===== src/rtl/io_digit_seq_if.sv =====
// io_digit_seq_if: operator, device and arith_ctrl signals of the digit sequencer
interface io_digit_seq_if;
  logic       start_in_from_op, start_out_from_op, mode_dec_from_op, abort_from_pu;
  logic       in_valid_from_dev, in_ready_to_dev;
  logic [3:0] in_data_from_dev;
  logic       out_valid_to_dev, out_ready_from_dev;
  logic [3:0] out_data_to_dev;
  logic       order_io_to_ac, shift_3_bit_to_ac, shift_4_bit_to_ac;
  logic       ac_answer_from_ac, do_left_shift_c_from_ac;
  logic       reg_c1_from_au, output_sign_from_ac, shift_in_bit_to_au;
  logic       load_sign_to_ac, sign_to_ac, io_answer_to_op, busy_to_op;
  modport slave (
    input  start_in_from_op, start_out_from_op, mode_dec_from_op, abort_from_pu,
           in_valid_from_dev, in_data_from_dev, out_ready_from_dev,
           ac_answer_from_ac, do_left_shift_c_from_ac, reg_c1_from_au, output_sign_from_ac,
    output in_ready_to_dev, out_valid_to_dev, out_data_to_dev, order_io_to_ac,
           shift_3_bit_to_ac, shift_4_bit_to_ac, shift_in_bit_to_au,
           load_sign_to_ac, sign_to_ac, io_answer_to_op, busy_to_op
  );
  modport master (
    output start_in_from_op, start_out_from_op, mode_dec_from_op, abort_from_pu,
           in_valid_from_dev, in_data_from_dev, out_ready_from_dev,
           ac_answer_from_ac, do_left_shift_c_from_ac, reg_c1_from_au, output_sign_from_ac,
    input  in_ready_to_dev, out_valid_to_dev, out_data_to_dev, order_io_to_ac,
           shift_3_bit_to_ac, shift_4_bit_to_ac, shift_in_bit_to_au,
           load_sign_to_ac, sign_to_ac, io_answer_to_op, busy_to_op
  );
endinterface


===== src/rtl/io_digit_seq.sv =====
// io_digit_seq: moves one word between C and the I/O devices digit by digit via arith_ctrl shifts
module io_digit_seq (
  input logic       clk,
  input logic       resetn,
  io_digit_seq_if.slave io
);
  localparam logic [7:0] S_IDLE = 8'h01, S_IN_SIGN = 8'h02, S_IN_WAIT = 8'h04, S_IN_SHIFT = 8'h08,
                         S_OUT_SIGN = 8'h10, S_OUT_SHIFT = 8'h20, S_OUT_SEND = 8'h40, S_DONE = 8'h80;
  logic [7:0] state_q, state_d;
  logic       mode_q, mode_d, ord_q, ord_d;
  logic [3:0] cnt_q, cnt_d, dig_q, dig_d;
  logic       in_acc, out_acc;
  logic [3:0] cnt_inc, tgt;
  assign in_acc  = io.in_valid_from_dev & io.in_ready_to_dev;
  assign out_acc = io.out_valid_to_dev & io.out_ready_from_dev;
  assign cnt_inc = cnt_q + 4'd1;
  assign tgt     = mode_q ? 4'd7 : 4'd10;
  always_ff @(posedge clk) begin
    if (!resetn) begin
      state_q <= S_IDLE;
      mode_q  <= 1'b0;
      ord_q   <= 1'b0;
      cnt_q   <= 4'd0;
      dig_q   <= 4'd0;
    end else begin
      state_q <= state_d;
      mode_q  <= mode_d;
      ord_q   <= ord_d;
      cnt_q   <= cnt_d;
      dig_q   <= dig_d;
    end
  end
  always_comb begin
    state_d = state_q;
    mode_d  = mode_q;
    cnt_d   = cnt_q;
    dig_d   = dig_q;
    ord_d   = 1'b0;
    case (state_q)
      S_IDLE: begin
        mode_d  = (io.start_in_from_op | io.start_out_from_op) ? io.mode_dec_from_op : mode_q;
        cnt_d   = 4'd0;
        dig_d   = 4'd0;
        state_d = io.start_in_from_op ? S_IN_SIGN : io.start_out_from_op ? S_OUT_SIGN : S_IDLE;
      end
      S_IN_SIGN: state_d = in_acc ? S_IN_WAIT : S_IN_SIGN;
      S_IN_WAIT: if (in_acc) begin
        // octal digits are left-aligned so the first shift always emits the digit MSB
        dig_d   = mode_q ? io.in_data_from_dev : {io.in_data_from_dev[2:0], 1'b0};
        ord_d   = 1'b1;
        state_d = S_IN_SHIFT;
      end
      S_IN_SHIFT: begin
        dig_d = io.do_left_shift_c_from_ac ? {dig_q[2:0], 1'b0} : dig_q;
        if (io.ac_answer_from_ac) begin
          cnt_d   = cnt_inc;
          state_d = (cnt_inc == tgt) ? S_DONE : S_IN_WAIT;
        end
      end
      S_OUT_SIGN: if (out_acc) begin
        dig_d   = 4'd0;
        ord_d   = 1'b1;
        state_d = S_OUT_SHIFT;
      end
      S_OUT_SHIFT: begin
        dig_d   = io.do_left_shift_c_from_ac ? {dig_q[2:0], io.reg_c1_from_au} : dig_q;
        state_d = io.ac_answer_from_ac ? S_OUT_SEND : S_OUT_SHIFT;
      end
      S_OUT_SEND: if (out_acc) begin
        cnt_d   = cnt_inc;
        dig_d   = 4'd0;
        ord_d   = cnt_inc != tgt;
        state_d = (cnt_inc == tgt) ? S_DONE : S_OUT_SHIFT;
      end
      S_DONE: state_d = S_IDLE;
      default: state_d = S_IDLE;
    endcase
    if (io.abort_from_pu) begin
      state_d = S_IDLE;
      ord_d   = 1'b0;
    end
  end
  always_comb begin
    io.busy_to_op         = state_q != S_IDLE;
    io.shift_3_bit_to_ac  = io.busy_to_op & ~mode_q;
    io.shift_4_bit_to_ac  = io.busy_to_op & mode_q;
    io.in_ready_to_dev    = (state_q == S_IN_SIGN) | (state_q == S_IN_WAIT);
    io.load_sign_to_ac    = (state_q == S_IN_SIGN) & io.in_valid_from_dev & ~io.abort_from_pu;
    io.sign_to_ac         = io.load_sign_to_ac & io.in_data_from_dev[0];
    io.out_valid_to_dev   = (state_q == S_OUT_SIGN) | (state_q == S_OUT_SEND);
    io.out_data_to_dev    = (state_q == S_OUT_SIGN) ? {3'b0, io.output_sign_from_ac} :
                            (state_q == S_OUT_SEND) ? (mode_q ? dig_q : {1'b0, dig_q[2:0]}) : 4'd0;
    io.shift_in_bit_to_au = (state_q == S_IN_SHIFT) & dig_q[3];
    io.order_io_to_ac     = ord_q;
    io.io_answer_to_op    = (state_q == S_DONE) & ~io.abort_from_pu;
  end
endmodule


===== src/flat_wrapper.sv =====
// flat-port wrapper written by rule: the top's interface ports become plain ports
module io_digit_seq_flat 
  (clk, resetn, io_start_in_from_op, io_start_out_from_op, io_mode_dec_from_op, io_abort_from_pu, io_in_valid_from_dev, io_in_data_from_dev, io_out_ready_from_dev, io_ac_answer_from_ac, io_do_left_shift_c_from_ac, io_reg_c1_from_au, io_output_sign_from_ac, io_in_ready_to_dev, io_out_valid_to_dev, io_out_data_to_dev, io_order_io_to_ac, io_shift_3_bit_to_ac, io_shift_4_bit_to_ac, io_shift_in_bit_to_au, io_load_sign_to_ac, io_sign_to_ac, io_io_answer_to_op, io_busy_to_op);
  io_digit_seq_if io_i ();
  input logic clk;
  input logic resetn;
  input wire logic [$bits(io_i.start_in_from_op)-1:0] io_start_in_from_op;
  input wire logic [$bits(io_i.start_out_from_op)-1:0] io_start_out_from_op;
  input wire logic [$bits(io_i.mode_dec_from_op)-1:0] io_mode_dec_from_op;
  input wire logic [$bits(io_i.abort_from_pu)-1:0] io_abort_from_pu;
  input wire logic [$bits(io_i.in_valid_from_dev)-1:0] io_in_valid_from_dev;
  input wire logic [$bits(io_i.in_data_from_dev)-1:0] io_in_data_from_dev;
  input wire logic [$bits(io_i.out_ready_from_dev)-1:0] io_out_ready_from_dev;
  input wire logic [$bits(io_i.ac_answer_from_ac)-1:0] io_ac_answer_from_ac;
  input wire logic [$bits(io_i.do_left_shift_c_from_ac)-1:0] io_do_left_shift_c_from_ac;
  input wire logic [$bits(io_i.reg_c1_from_au)-1:0] io_reg_c1_from_au;
  input wire logic [$bits(io_i.output_sign_from_ac)-1:0] io_output_sign_from_ac;
  output wire logic [$bits(io_i.in_ready_to_dev)-1:0] io_in_ready_to_dev;
  output wire logic [$bits(io_i.out_valid_to_dev)-1:0] io_out_valid_to_dev;
  output wire logic [$bits(io_i.out_data_to_dev)-1:0] io_out_data_to_dev;
  output wire logic [$bits(io_i.order_io_to_ac)-1:0] io_order_io_to_ac;
  output wire logic [$bits(io_i.shift_3_bit_to_ac)-1:0] io_shift_3_bit_to_ac;
  output wire logic [$bits(io_i.shift_4_bit_to_ac)-1:0] io_shift_4_bit_to_ac;
  output wire logic [$bits(io_i.shift_in_bit_to_au)-1:0] io_shift_in_bit_to_au;
  output wire logic [$bits(io_i.load_sign_to_ac)-1:0] io_load_sign_to_ac;
  output wire logic [$bits(io_i.sign_to_ac)-1:0] io_sign_to_ac;
  output wire logic [$bits(io_i.io_answer_to_op)-1:0] io_io_answer_to_op;
  output wire logic [$bits(io_i.busy_to_op)-1:0] io_busy_to_op;
  assign io_i.start_in_from_op = io_start_in_from_op;
  assign io_i.start_out_from_op = io_start_out_from_op;
  assign io_i.mode_dec_from_op = io_mode_dec_from_op;
  assign io_i.abort_from_pu = io_abort_from_pu;
  assign io_i.in_valid_from_dev = io_in_valid_from_dev;
  assign io_i.in_data_from_dev = io_in_data_from_dev;
  assign io_i.out_ready_from_dev = io_out_ready_from_dev;
  assign io_i.ac_answer_from_ac = io_ac_answer_from_ac;
  assign io_i.do_left_shift_c_from_ac = io_do_left_shift_c_from_ac;
  assign io_i.reg_c1_from_au = io_reg_c1_from_au;
  assign io_i.output_sign_from_ac = io_output_sign_from_ac;
  assign io_in_ready_to_dev = io_i.in_ready_to_dev;
  assign io_out_valid_to_dev = io_i.out_valid_to_dev;
  assign io_out_data_to_dev = io_i.out_data_to_dev;
  assign io_order_io_to_ac = io_i.order_io_to_ac;
  assign io_shift_3_bit_to_ac = io_i.shift_3_bit_to_ac;
  assign io_shift_4_bit_to_ac = io_i.shift_4_bit_to_ac;
  assign io_shift_in_bit_to_au = io_i.shift_in_bit_to_au;
  assign io_load_sign_to_ac = io_i.load_sign_to_ac;
  assign io_sign_to_ac = io_i.sign_to_ac;
  assign io_io_answer_to_op = io_i.io_answer_to_op;
  assign io_busy_to_op = io_i.busy_to_op;
  io_digit_seq u_core (.clk(clk), .resetn(resetn), .io(io_i));
endmodule

===== config.mk =====
export PLATFORM = ihp-sg13g2
export DESIGN_NAME = io_digit_seq_flat
export DESIGN_NICKNAME = d
export VERILOG_FILES = /design/src/rtl/io_digit_seq_if.sv /design/src/rtl/io_digit_seq.sv /design/src/flat_wrapper.sv
export SDC_FILE = /design/constraint.sdc
export NUM_CORES = 1
export LEC_CHECK = 0
export ABC_AREA = 1
export BUFFER_PORTS_ARGS = -buffer_cell sg13g2_buf_2
export CAP_MARGIN = 20
export CORE_MARGIN = 20
export CORE_UTILIZATION = 45
export CTS_CLUSTER_SIZE = 6
export DETAILED_ROUTE_END_ITERATION = 6
export GPL_ROUTABILITY_DRIVEN = 0
export PLACE_DENSITY = 0.67
export REMOVE_ABC_BUFFERS = 1
export SYNTH_ARGS = -nofsm -noshare
export SYNTH_HDL_FRONTEND = slang
export SYNTH_SLANG_ARGS = --single-unit

===== constraint.sdc =====
create_clock -name clk -period 2.6 [get_ports clk]
set_input_delay 0.26 -clock clk [delete_from_list [all_inputs] [get_ports clk]]
set_output_delay 0.26 -clock clk [all_outputs]
set_load 0.02 [all_outputs]

# Yosys cells after proc, flatten, opt, wreduce, memory -nomap -nowiden
# Index checks and enable logic that the tools add are counted.
[totals]
ff_bits = 18
latchBits = 0
ramBits = 0
rom_bits = 0
output_inout_bits = 14
elab_cells = 75
n_memories = 0
[classes]
n_addsub = 1
multipliers = 0
div = 0
n_lt_le_gt_ge = 0
eq_ne = 18
n_shift = 0
muxes = 28
n_bitwise = 15
reduce_logical = 8
[op_table]
columns = ["op", "count"]
rows = [
  ["2-to-1 mux 8 bit", 7],
  ["one-hot mux 8 bit (7 select lines)", 1],
  ["2-to-1 mux 4 bit", 11],
  ["one-hot mux 4 bit (5 select lines)", 1],
  ["one-hot mux 4 bit (3 select lines)", 1],
  ["bitwise AND 1 bit", 9],
  ["equality test 8 x 1 -> 1 bit (second input constant)", 1],
  ["equality test 8 x 2 -> 1 bit (second input constant)", 1],
  ["equality test 8 x 3 -> 1 bit (second input constant)", 1],
  ["equality test 8 x 4 -> 1 bit (second input constant)", 1],
  ["equality test 8 x 5 -> 1 bit (second input constant)", 1],
  ["equality test 8 x 6 -> 1 bit (second input constant)", 1],
  ["equality test 8 x 7 -> 1 bit (second input constant)", 1],
  ["equality test 8 bit (second input constant)", 1],
  ["inequality test 2 x 1 -> 1 bit (second input constant)", 4],
  ["inequality test 8 x 1 -> 1 bit (second input constant)", 1],
  ["2-to-1 mux 7 bit", 1],
  ["inequality test 2 bit (second input constant)", 3],
  ["2-to-1 mux 5 bit", 1],
  ["AND reduction 5 bit", 1],
  ["nonzero test 5 bit", 1],
  ["adder 4 x 1 -> 4 bit (second input constant)", 1],
  ["equality test 4 bit", 1],
  ["inequality test 4 bit", 1],
  ["10 further kinds", 17],
]

# Logic depth before layout (Yosys ltp)
# Gate-level depths: netlist of the first run.
[logic_depth]
ltp_word = 5
ltp_mapped = 11

# Least setup slack after synthesis of the first run
# Ideal clock, no wire load.
[synth_path]
path_kind = "reg2out"
startpoint = "register u_core.state_q[4]"
endpoint = "output io_sign_to_ac"
t_arrival_ps = 949
required_time_ps = 2340
slack_ps = 1391
path_stages_with_launch = 8
n_path_buf = 0
cell_sequence = "dfrbpq_1 nor2_2 nand2_2 inv_1 nand4_1 nor2_1 inv_1 nor3_1"
[synth_between]
elab_chain_cells = 4
[synth_rtl]
columns = ["element", "line_no", "text"]
rows = [
  ["from (decl)", "io_digit_seq.sv:9", "logic [7:0] state_q, state_d;"],
  ["from (signal assigned)", "io_digit_seq.sv:26", "state_q <= state_d;"],
  ["equality test 8 x 2 -> 1 bit", "io_digit_seq.sv:88", "io.load_sign_to_ac = (state_q == S_IN_SIGN) & io.in_valid_from_dev & ~io.abort_from_pu;"],
  ["bitwise AND 1 bit (2 in series)", "io_digit_seq.sv:88", ""],
  ["bitwise AND 1 bit", "io_digit_seq.sv:89", "io.sign_to_ac = io.load_sign_to_ac & io.in_data_from_dev[0];"],
  ["to (decl)", "flat_wrapper.sv:26", "output wire logic [$bits(io_i.sign_to_ac)-1:0] io_sign_to_ac;"],
]
# No other way between the ends.

# Worst setup path in the final report of the first run
# Ends and elaborated chain as after synthesis.

==> results of run 1 <==
power by group:
part / internal [uW] / switching, uW
Clock: 73.0 / 67.9
Combinational: 28.4 / 46.2
Sequential: 387 / 5.73
Total: 489 / 120
cells in the final DEF, fill, tap and decap left out, drive strengths merged:
cell	n
nand2	34
nor4	2
nand2b	5
nor2	35
nand4	1
a21oi	14
buf	35
inv	36
and2	1
nor2b	7
dfrbpq	18
a22oi	4
nor3	13
nand3	12
xnor2	1
o21ai	6
tiehi	18
cell type report:
cell class	instances	area share [%]
Multi-Input combinational cell	135	43.2
Sequential cell	18	32.1
Timing Repair Buffer	30	9.83
Inverter	34	7.06
Tie cell	18	4.75
Clock buffer	5	2.64
Clock inverter	2	0.396
kinds of logic (layout without fill, tap and decap cells):
| kind of cell | count (synthesis) | count (layout) | synth area share, % |
|---|---|---|---|
| flops | 18 | 18 | 38.7 |
| xor+xnor | 1 | 1 | 0.637 |
| compound gates | 24 | 24 | 9.87 |
| buf+inv | 35 | 71 | 8.84 |
| simple gates | 110 | 110 | 41.6 |
| other cells | 1 | 18 | 0.318 |
flip-flops by register name, summed over array words and instances (netlist names):
name                      cells
u_core.cnt_q                  4
u_core.dig_q                  4
u_core.io.order_io_to_ac      1
u_core.mode_q                 1
u_core.state_q                8
worst max-delay path, stage by stage (launching register included):
cell      delay [ns]
dfrbpq_1        0.20
nor2_2          0.08
nand2_2         0.15
inv_1           0.06
nand4_1         0.21
nor2_1          0.16
inv_1           0.07
nor3_1          0.09
buf_2           0.12
how the worst min path moves through the flow:
stage	to	slack, ns	cells past startpoint
4_1_cts	u_core.mode_q	0.23	3
5_1_grt	u_core.mode_q	0.24	3
3_5_place_dp	u_core.cnt_q[3]	0.33	2
6_report	u_core.mode_q	0.23	3
3_3_place_gp	u_core.cnt_q[3]	0.33	2
2_1_floorplan	u_core.cnt_q[3]	0.31	2
routing by layer:
| layer | wire length, um | global-route usage (%) |
|---|---|---|
| Metal3 | 2350 | 9.90 |
| Metal4 | 136 | 0 |
| Metal2 | 2450 | 14.2 |
| Metal5 | 0 | 0 |
synth_stat cells:
| cell type | instances | area [um2] |
|---|---|---|
| inv_1 | 29 | 158 |
| nor2_1 | 27 | 196 |
| nand2_1 | 26 | 189 |
| dfrbpq_1 | 18 | 882 |
| a21oi_1 | 14 | 127 |
| nor3_1 | 13 | 118 |
| nand3_1 | 12 | 109 |
| nand2_2 | 8 | 87.1 |
| nor2_2 | 8 | 87.1 |
| o21ai_1 | 6 | 54.4 |
| inv_2 | 5 | 36.3 |
| nor2b_1 | 5 | 45.4 |
| a22oi_1 | 4 | 43.4 |
| nand2b_1 | 4 | 36.3 |
| nor2b_2 | 2 | 25.4 |
| nor4_1 | 2 | 21.8 |
| and2_1 | 1 | 9.07 |
| buf_1 | 1 | 7.26 |
| nand2b_2 | 1 | 14.5 |
| nand4_1 | 1 | 10.9 |
| tiehi | 1 | 7.26 |
| xnor2_1 | 1 | 14.5 |
metrics by stage:
stage	utilization [%]	total power [uW]	hold slack, ns	area, um2
2_1_floorplan	-	445	0.310	2400
3_3_place_gp	55.5	468	0.326	2670
3_5_place_dp	55.5	471	0.335	2670
4_1_cts	57.3	613	0.231	2750
5_1_grt	57.3	636	0.240	2750
6_report	57.3	609	0.235	2750
==> qor.yml, run 1 <==
status: "finished, final reports clean"
powerDensity_nw_per_um2: 221
startpoint: "u_core.state_q[4]"
clockBufferDepth: 2
num_rows: 18
vdd_drop_max_mv: 2.56
vias: 1298
hold_class: "input port to flop"
synth.avg_cell_area_um2: 12.1
drv_fanout: 0
placed_cells: 235
core_region_area_um2: 4800
cts_setup_buffers: 0
cap_viol_max_count: 0
clk_root_buffer_cell: "buf_4"
overflow: 0
htreeDepth: 2
fin_tns_setup_ns: 0
worstSkewPairLatency_ns: 0.19
wire_per_inst_um: 20.4
fmax_ghz: 0.628
worstSetupPathType: "flop to output pin"
die_w_um: 111
start_util_pct: 47.5
fin_crit_ns: 1.59
postSynthRegisterBits: 18
num-nets-final: 258
cts_made_buffers: 5
synthCells: 189
synth_seq_area_share_pct: 38.7
drv_slew: 0
io_buffer_count: 29
fp.dieH_um: 111
cp.required_ns: 2.34
die_area_um2: 12400
r2r-start: "u_core.state_q[2]"
grt_pass1_vias: 1319
worstSetupStartpointType: "flop"
critPathCaptureType: "output pin"
drc: 0
cts.clk_slew.worst_paths_ns: 0.04
grt_max_degree: 9
synth_area_um2: 2280
yosysWarnings: 1
slew_headroom_pct: 90.5
grt_pass1_wl_mm: 7.90
setup_viol: 0
cts_hold_buf: 0
cts.sinks: 18
drtIter0Drc: 85
fin_skew_ns: 0.00643
nFillCells: 290
critPathArrivalTime_ns: 1.33
min_from: "io_mode_dec_from_op"
io_pins: 30
n_antenna_cell: 0
leakagePower_uw: 0.138
multi_input_area_um2: 1190
syn2layout_area_growth_pct: 20.6
fin_crit_sh_pct: 61.2
crit_path_end: "io_sign_to_ac"
hold_viol: 0
cts_resized: 0
final_cells: 242
grt_usage_pct: 5.89
cts_tree: "done"
pre_cts_slack_ns: 1.24
rr_endpoint: "u_core.cnt_q[2]"
worst_slew_pin_slew_ns: 0.239
drive_gt1_share_pct: 24.0
r2r_slack_ns: 1.36
worstPathMaxFanout: 8
drt-total-wl_mm: 4.94
rsz0062_at_grt: "false"
tapCellCount: 0
place_hpwl_mm: 4.10
synth_cell_types: 22
ant_nets: 0
vias_per_cell: 5.36
antenna_found_initial: 0
finalWorstSetupSlack_ns: 1.01
first_pass_iters: 4
seq_area_um2: 882
rr_worst_depth: 9
No activity file was read; power rests on OpenSTA's default activity.
==> inputs of run 2 (changes only) <==
clock period = 1.7 ns   (was 2.6 ns; I/O delays follow)
==> qor.yml, run 2 (synthesis gave the netlist of run 1 again) <==
hold_class: "input port to flop"  # unchanged
drt-total-wl_mm: 4.65  # was 4.94 mm
cts_resized: 0  # unchanged
antenna_found_initial: 0  # unchanged
core_region_area_um2: 4800  # unchanged
io_pins: 30  # unchanged
finalWorstSetupSlack_ns: 0.204  # was 1.01 ns
drv_fanout: 0  # unchanged
worstSetupPathType: "flop to output pin"  # unchanged
status: "finished, final reports clean"  # unchanged
ant_nets: 0  # unchanged
critPathCaptureType: "output pin"  # unchanged
clk_root_buffer_cell: "buf_4"  # unchanged
mostFrequentLayoutCells: "inv_1, buf_2, nor2_1, nand2_1"  # unchanged
place_hpwl_mm: 3.94  # was 4.10 mm
io_buffer_count: 29  # unchanged
worstSkewPairLatency_ns: 0.19  # about the same
setup_viol: 0  # unchanged
fp.dieH_um: 111  # unchanged
grt_usage_pct: 5.68  # was 5.89%
wl_metal4_um: 192  # was 136 um
largest_register: "u_core.state_q"  # unchanged
drive_gt1_share_pct: 24.0  # unchanged
cts.clk_slew.worst_paths_ns: 0.04  # about the same
p_total_uw: 928  # was 609 uW
fin_skew_ns: 0.00783  # was 0.00643 ns
overflow: 0  # unchanged
leakagePower_uw: 0.139  # was 0.138 uW
cap_viol_max_count: 0  # unchanged
fin_crit_ns: 1.50
n_antenna_cell: 0  # unchanged
worstPathMaxFanout: 8  # unchanged
worstSetupStartpointType: "flop"  # unchanged
cts_tree: "done"  # unchanged
num_rows: 18  # unchanged
wl_metal3_mm: 2.27  # was 2.35 mm
cp.required_ns: 1.53  # was 2.34 ns
fin_tns_setup_ns: 0  # unchanged
largest_reg_flops: 8  # unchanged
cts_made_buffers: 5  # unchanged
num-nets-final: 258  # unchanged
syn2layout_area_growth_pct: 20.6  # unchanged
worst_slew_pin_slew_ns: 0.223  # was 0.239 ns
first_pass_iters: 4  # unchanged
grt_max_degree: 9  # unchanged
die_area_um2: 12400  # unchanged
wire_per_inst_um: 19.2  # was 20.4 um
final_common_cell: "inv_1"  # unchanged
grt_pass1_vias: 1329  # was 1319
htreeDepth: 2  # unchanged
grt_pass1_wl_mm: 7.68  # was 7.90 mm
critPathArrivalTime_ns: 1.33  # about the same
vdd_drop_max_mv: 4.82  # was 2.56 mV
drc: 0  # unchanged
final_cells: 242  # unchanged
drtIter0Drc: 56  # was 85
wl_metal2_mm: 2.19  # was 2.45 mm
vias: 1291  # was 1298
cts_setup_buffers: 0  # unchanged
fmax_ghz: 0.669
hold_viol: 0  # unchanged
vias_per_cell: 5.33  # was 5.36
clockBufferDepth: 2  # unchanged
rsz0062_at_grt: "false"  # unchanged
tapCellCount: 0  # unchanged
reg.largest.list: "u_core.state_q x8, u_core.cnt_q x4, u_core.dig_q x4"  # unchanged
cts.sinks: 18  # unchanged
drv_slew: 0  # unchanged
die_w_um: 111  # unchanged
fin_crit_sh_pct: 88.0
pre_cts_slack_ns: 0.440  # was 1.24 ns
cts_hold_buf: 0  # unchanged
start_util_pct: 47.5  # unchanged
placed_cells: 235  # unchanged
powerDensity_nw_per_um2: 338  # was 221 nW/um2
slew_headroom_pct: 91.1  # was 90.5%
-- run 2: cell counts in the layout (fill, tap and decap cells not counted) --
No cell type changed its count.
-- run 2: final cells by class --
type	count	area, um2
clock buffer	5	72.6
clock inverter	2	10.9
fill	286	2050
inverter	34	194
multi-input combinational	135	1190
sequential	18	882
tie	18	131
timing repair buffer	30	270
-- run 2: power breakdown --
| part | internal, uW | switching [uW] |
|---|---|---|
| registers | 592 | 8.61 |
| clock network | 112 | 104 |
| logic | 43.5 | 68.7 |
| total | 747 | 181 |
-- run 2: through the flow --
step	hold WS, ns	utilization (%)	cell area, um2
after floorplan	0.256	-	2400
after global placement	0.325	55.5	2670
after detailed placement	0.331	55.5	2670
after CTS	0.149	57.3	2750
after global routing	0.142	57.3	2750
final	0.152	57.3	2750
-- run 2: per-layer routing --
| metal | share of wire (%) | vias to the layer above | global-route usage (%) |
|---|---|---|---|
| Metal2 | 47 | 557 | 13.8 |
| Metal3 | 49 | 35 | 9.38 |
| Metal4 | 4.1 | 0 | 0.118 |
| Metal5 | 0 | - | 0 |
| Metal1 | - | 699 | - |
-- run 2: worst paths after layout --
path,startpoint,slack [ns],cells after the start,end
worst max-delay path,u_core.state_q[4],0.20,8,io_sign_to_ac
worst min-delay path,io_mode_dec_from_op,0.15,3,u_core.mode_q
worst max register to register,u_core.state_q[0],0.51,8,u_core.state_q[2]
worst min register to register,u_core.cnt_q[3],0.34,2,u_core.cnt_q[3]
-- run 2: critical path: stages (launching register included) --
cell and delay, ns:
dfrbpq_1 0.20, nor2_2 0.08, nand2_2 0.15, inv_1 0.06
nand4_1 0.20, nor2_1 0.12, inv_1 0.06, nor3_1 0.11
buf_2 0.14
==> inputs of run 3 (changes only) <==
RECOVER_POWER = 25   (was not set)
==> qor.yml, run 3 (synthesis gave the netlist of run 1 again) <==
fmax_ghz: 0.681  # was 0.669 GHz
slew_headroom_pct: 88.7  # was 91.1%
worst_slew_pin_slew_ns: 0.282  # was 0.223 ns
wl_metal3_mm: 2.27  # about the same
tapCellCount: 0  # unchanged
wl_metal4_um: 126  # was 192 um
wl_metal2_mm: 2.28  # was 2.19 mm
final_common_cell: "inv_1"  # unchanged
multi_input_area_um2: 1170  # was 1190 um2
cts_made_buffers: 5  # unchanged
worstPathMaxFanout: 8  # unchanged
num-nets-final: 258  # unchanged
cts_tree: "done"  # unchanged
largest_register: "u_core.state_q"  # unchanged
drv_slew: 0  # unchanged
leakagePower_uw: 0.139  # about the same
grt_usage_pct: 5.68  # unchanged
n_antenna_cell: 0  # unchanged
drc: 0  # unchanged
core_region_area_um2: 4800  # unchanged
grt_max_degree: 9  # unchanged
placed_cells: 235  # unchanged
fp.dieH_um: 111  # unchanged
cts_hold_buf: 0  # unchanged
grt_pass1_vias: 1329  # unchanged
die_area_um2: 12400  # unchanged
worstSetupStartpointType: "flop"  # unchanged
powerDensity_nw_per_um2: 340  # was 338 nW/um2
num_rows: 18  # unchanged
clk_root_buffer_cell: "buf_4"  # unchanged
cts_setup_buffers: 0  # unchanged
cts.clk_slew.worst_paths_ns: 0.05  # was 0.04 ns
final_util_pct: 56.8  # was 57.3%
place_hpwl_mm: 3.94  # unchanged
grt_pass1_wl_mm: 7.68  # unchanged
cap_viol_max_count: 0  # unchanged
seq_area_um2: 882  # unchanged
clockBufferDepth: 2  # unchanged
io_pins: 30  # unchanged
hold_class: "input port to flop"  # unchanged
start_util_pct: 47.5  # unchanged
drtIter0Drc: 73  # was 56
reg.largest.list: "u_core.state_q x8, u_core.cnt_q x4, u_core.dig_q x4"  # unchanged
vdd_drop_max_mv: 4.82  # about the same
fin_tns_setup_ns: 0  # unchanged
first_pass_iters: 4  # unchanged
wire_per_inst_um: 19.3  # was 19.2 um
rsz0062_at_grt: "false"  # unchanged
antenna_found_initial: 0  # unchanged
fin_skew_ns: 0.00831  # was 0.00783 ns
htreeDepth: 2  # unchanged
vias_per_cell: 5.29  # was 5.33
io_buffer_count: 29  # unchanged
whs_ns: 0.151  # was 0.152 ns
die_w_um: 111  # unchanged
worstSetupPathType: "flop to output pin"  # unchanged
setup_viol: 0  # unchanged
drt-total-wl_mm: 4.68  # was 4.65 mm
finalWorstSetupSlack_ns: 0.232  # was 0.204 ns
drv_fanout: 0  # unchanged
status: "finished, final reports clean"  # unchanged
cts.sinks: 18  # unchanged
final_cells: 242  # unchanged
cp.required_ns: 1.53  # about the same
nFillCells: 288  # was 286
syn2layout_area_growth_pct: 19.7  # was 20.6%
fin_crit_sh_pct: 86.3  # was 88.0%
critPathCaptureType: "output pin"  # unchanged
r2r_slack_ns: 0.40  # was 0.51 ns
vias: 1279  # was 1291
hold_viol: 0  # unchanged
r2r-start: "u_core.state_q[2]"  # was u_core.state_q[0]
pre_cts_slack_ns: 0.440  # unchanged
largest_reg_flops: 8  # unchanged
mostFrequentLayoutCells: "inv_1, nor2_1, nand2_1, buf_2"  # was inv_1, buf_2, nor2_1, nand2_1
worstSkewPairLatency_ns: 0.19  # about the same
critPathArrivalTime_ns: 1.30  # was 1.33 ns
ant_nets: 0  # unchanged
overflow: 0  # unchanged
drive_gt1_share_pct: 21.5  # was 24.0%
min_from: "io_mode_dec_from_op"  # unchanged
startpoint: "u_core.state_q[4]"  # unchanged
cts_resized: 0  # unchanged
fin_crit_ns: 1.47  # was 1.50 ns
## run 3: cell types whose count changed in the layout (fill, tap and decap cells not counted)
cell      change
buf_1         +2
buf_2         -2
nor2_1        +2
nor2_2        -2
nand2_1       +1
nand2_2       -1
nand2b_1      +1
nand2b_2      -1
## run 3: layout make-up
cell class	instances	area share, %
flip-flops and latches	18	32.3
multi-input cells	135	43.0
inverters	34	7.11
repair buffers	30	9.77
clock inverters	2	0.399
tie cells	18	4.79
clock buffers	5	2.66
## run 3: worst max-delay path, cell delays in order, from the launching register on
cell and delay [ns]:
dfrbpq_1 0.20, nor2_2 0.08, nand2_2 0.13, inv_1 0.06
nand4_1 0.19, nor2_1 0.12, inv_1 0.06, nor3_1 0.11
buf_2 0.14
## run 3: per-stage QoR
step / instance area (um2) / power [uW]
2_1_floorplan: 2400 / 680
3_3_place_gp: 2670 / 716
3_5_place_dp: 2670 / 718
4_1_cts: 2750 / 933
5_1_grt: 2730 / 969
6_report: 2730 / 928
## run 3: report_power, final
group / total (uW) / internal, uW / switching, uW
registers: 601 / 592 / 8.67
clock network: 216 / 112 / 104
logic: 111 / 42.7 / 68.8
total: 928 / 746 / 182
## run 3: path summary, 6_finish.rpt
check | to | depth (start not counted)
setup reg to reg | u_core.state_q[2] | 9
setup / recovery | io_sign_to_ac | 8
hold reg to reg | u_core.cnt_q[3] | 2
hold / removal | u_core.mode_q | 3
## run 3: layer usage
| layer | part of all wire (%) | track usage [%] | vias to the layer above |
|---|---|---|---|
| Metal5 | 0 | 0 | - |
| Metal4 | 2.7 | 0.118 | 0 |
| Metal3 | 49 | 9.38 | 22 |
| Metal2 | 49 | 13.8 | 556 |
| Metal1 | - | - | 701 |
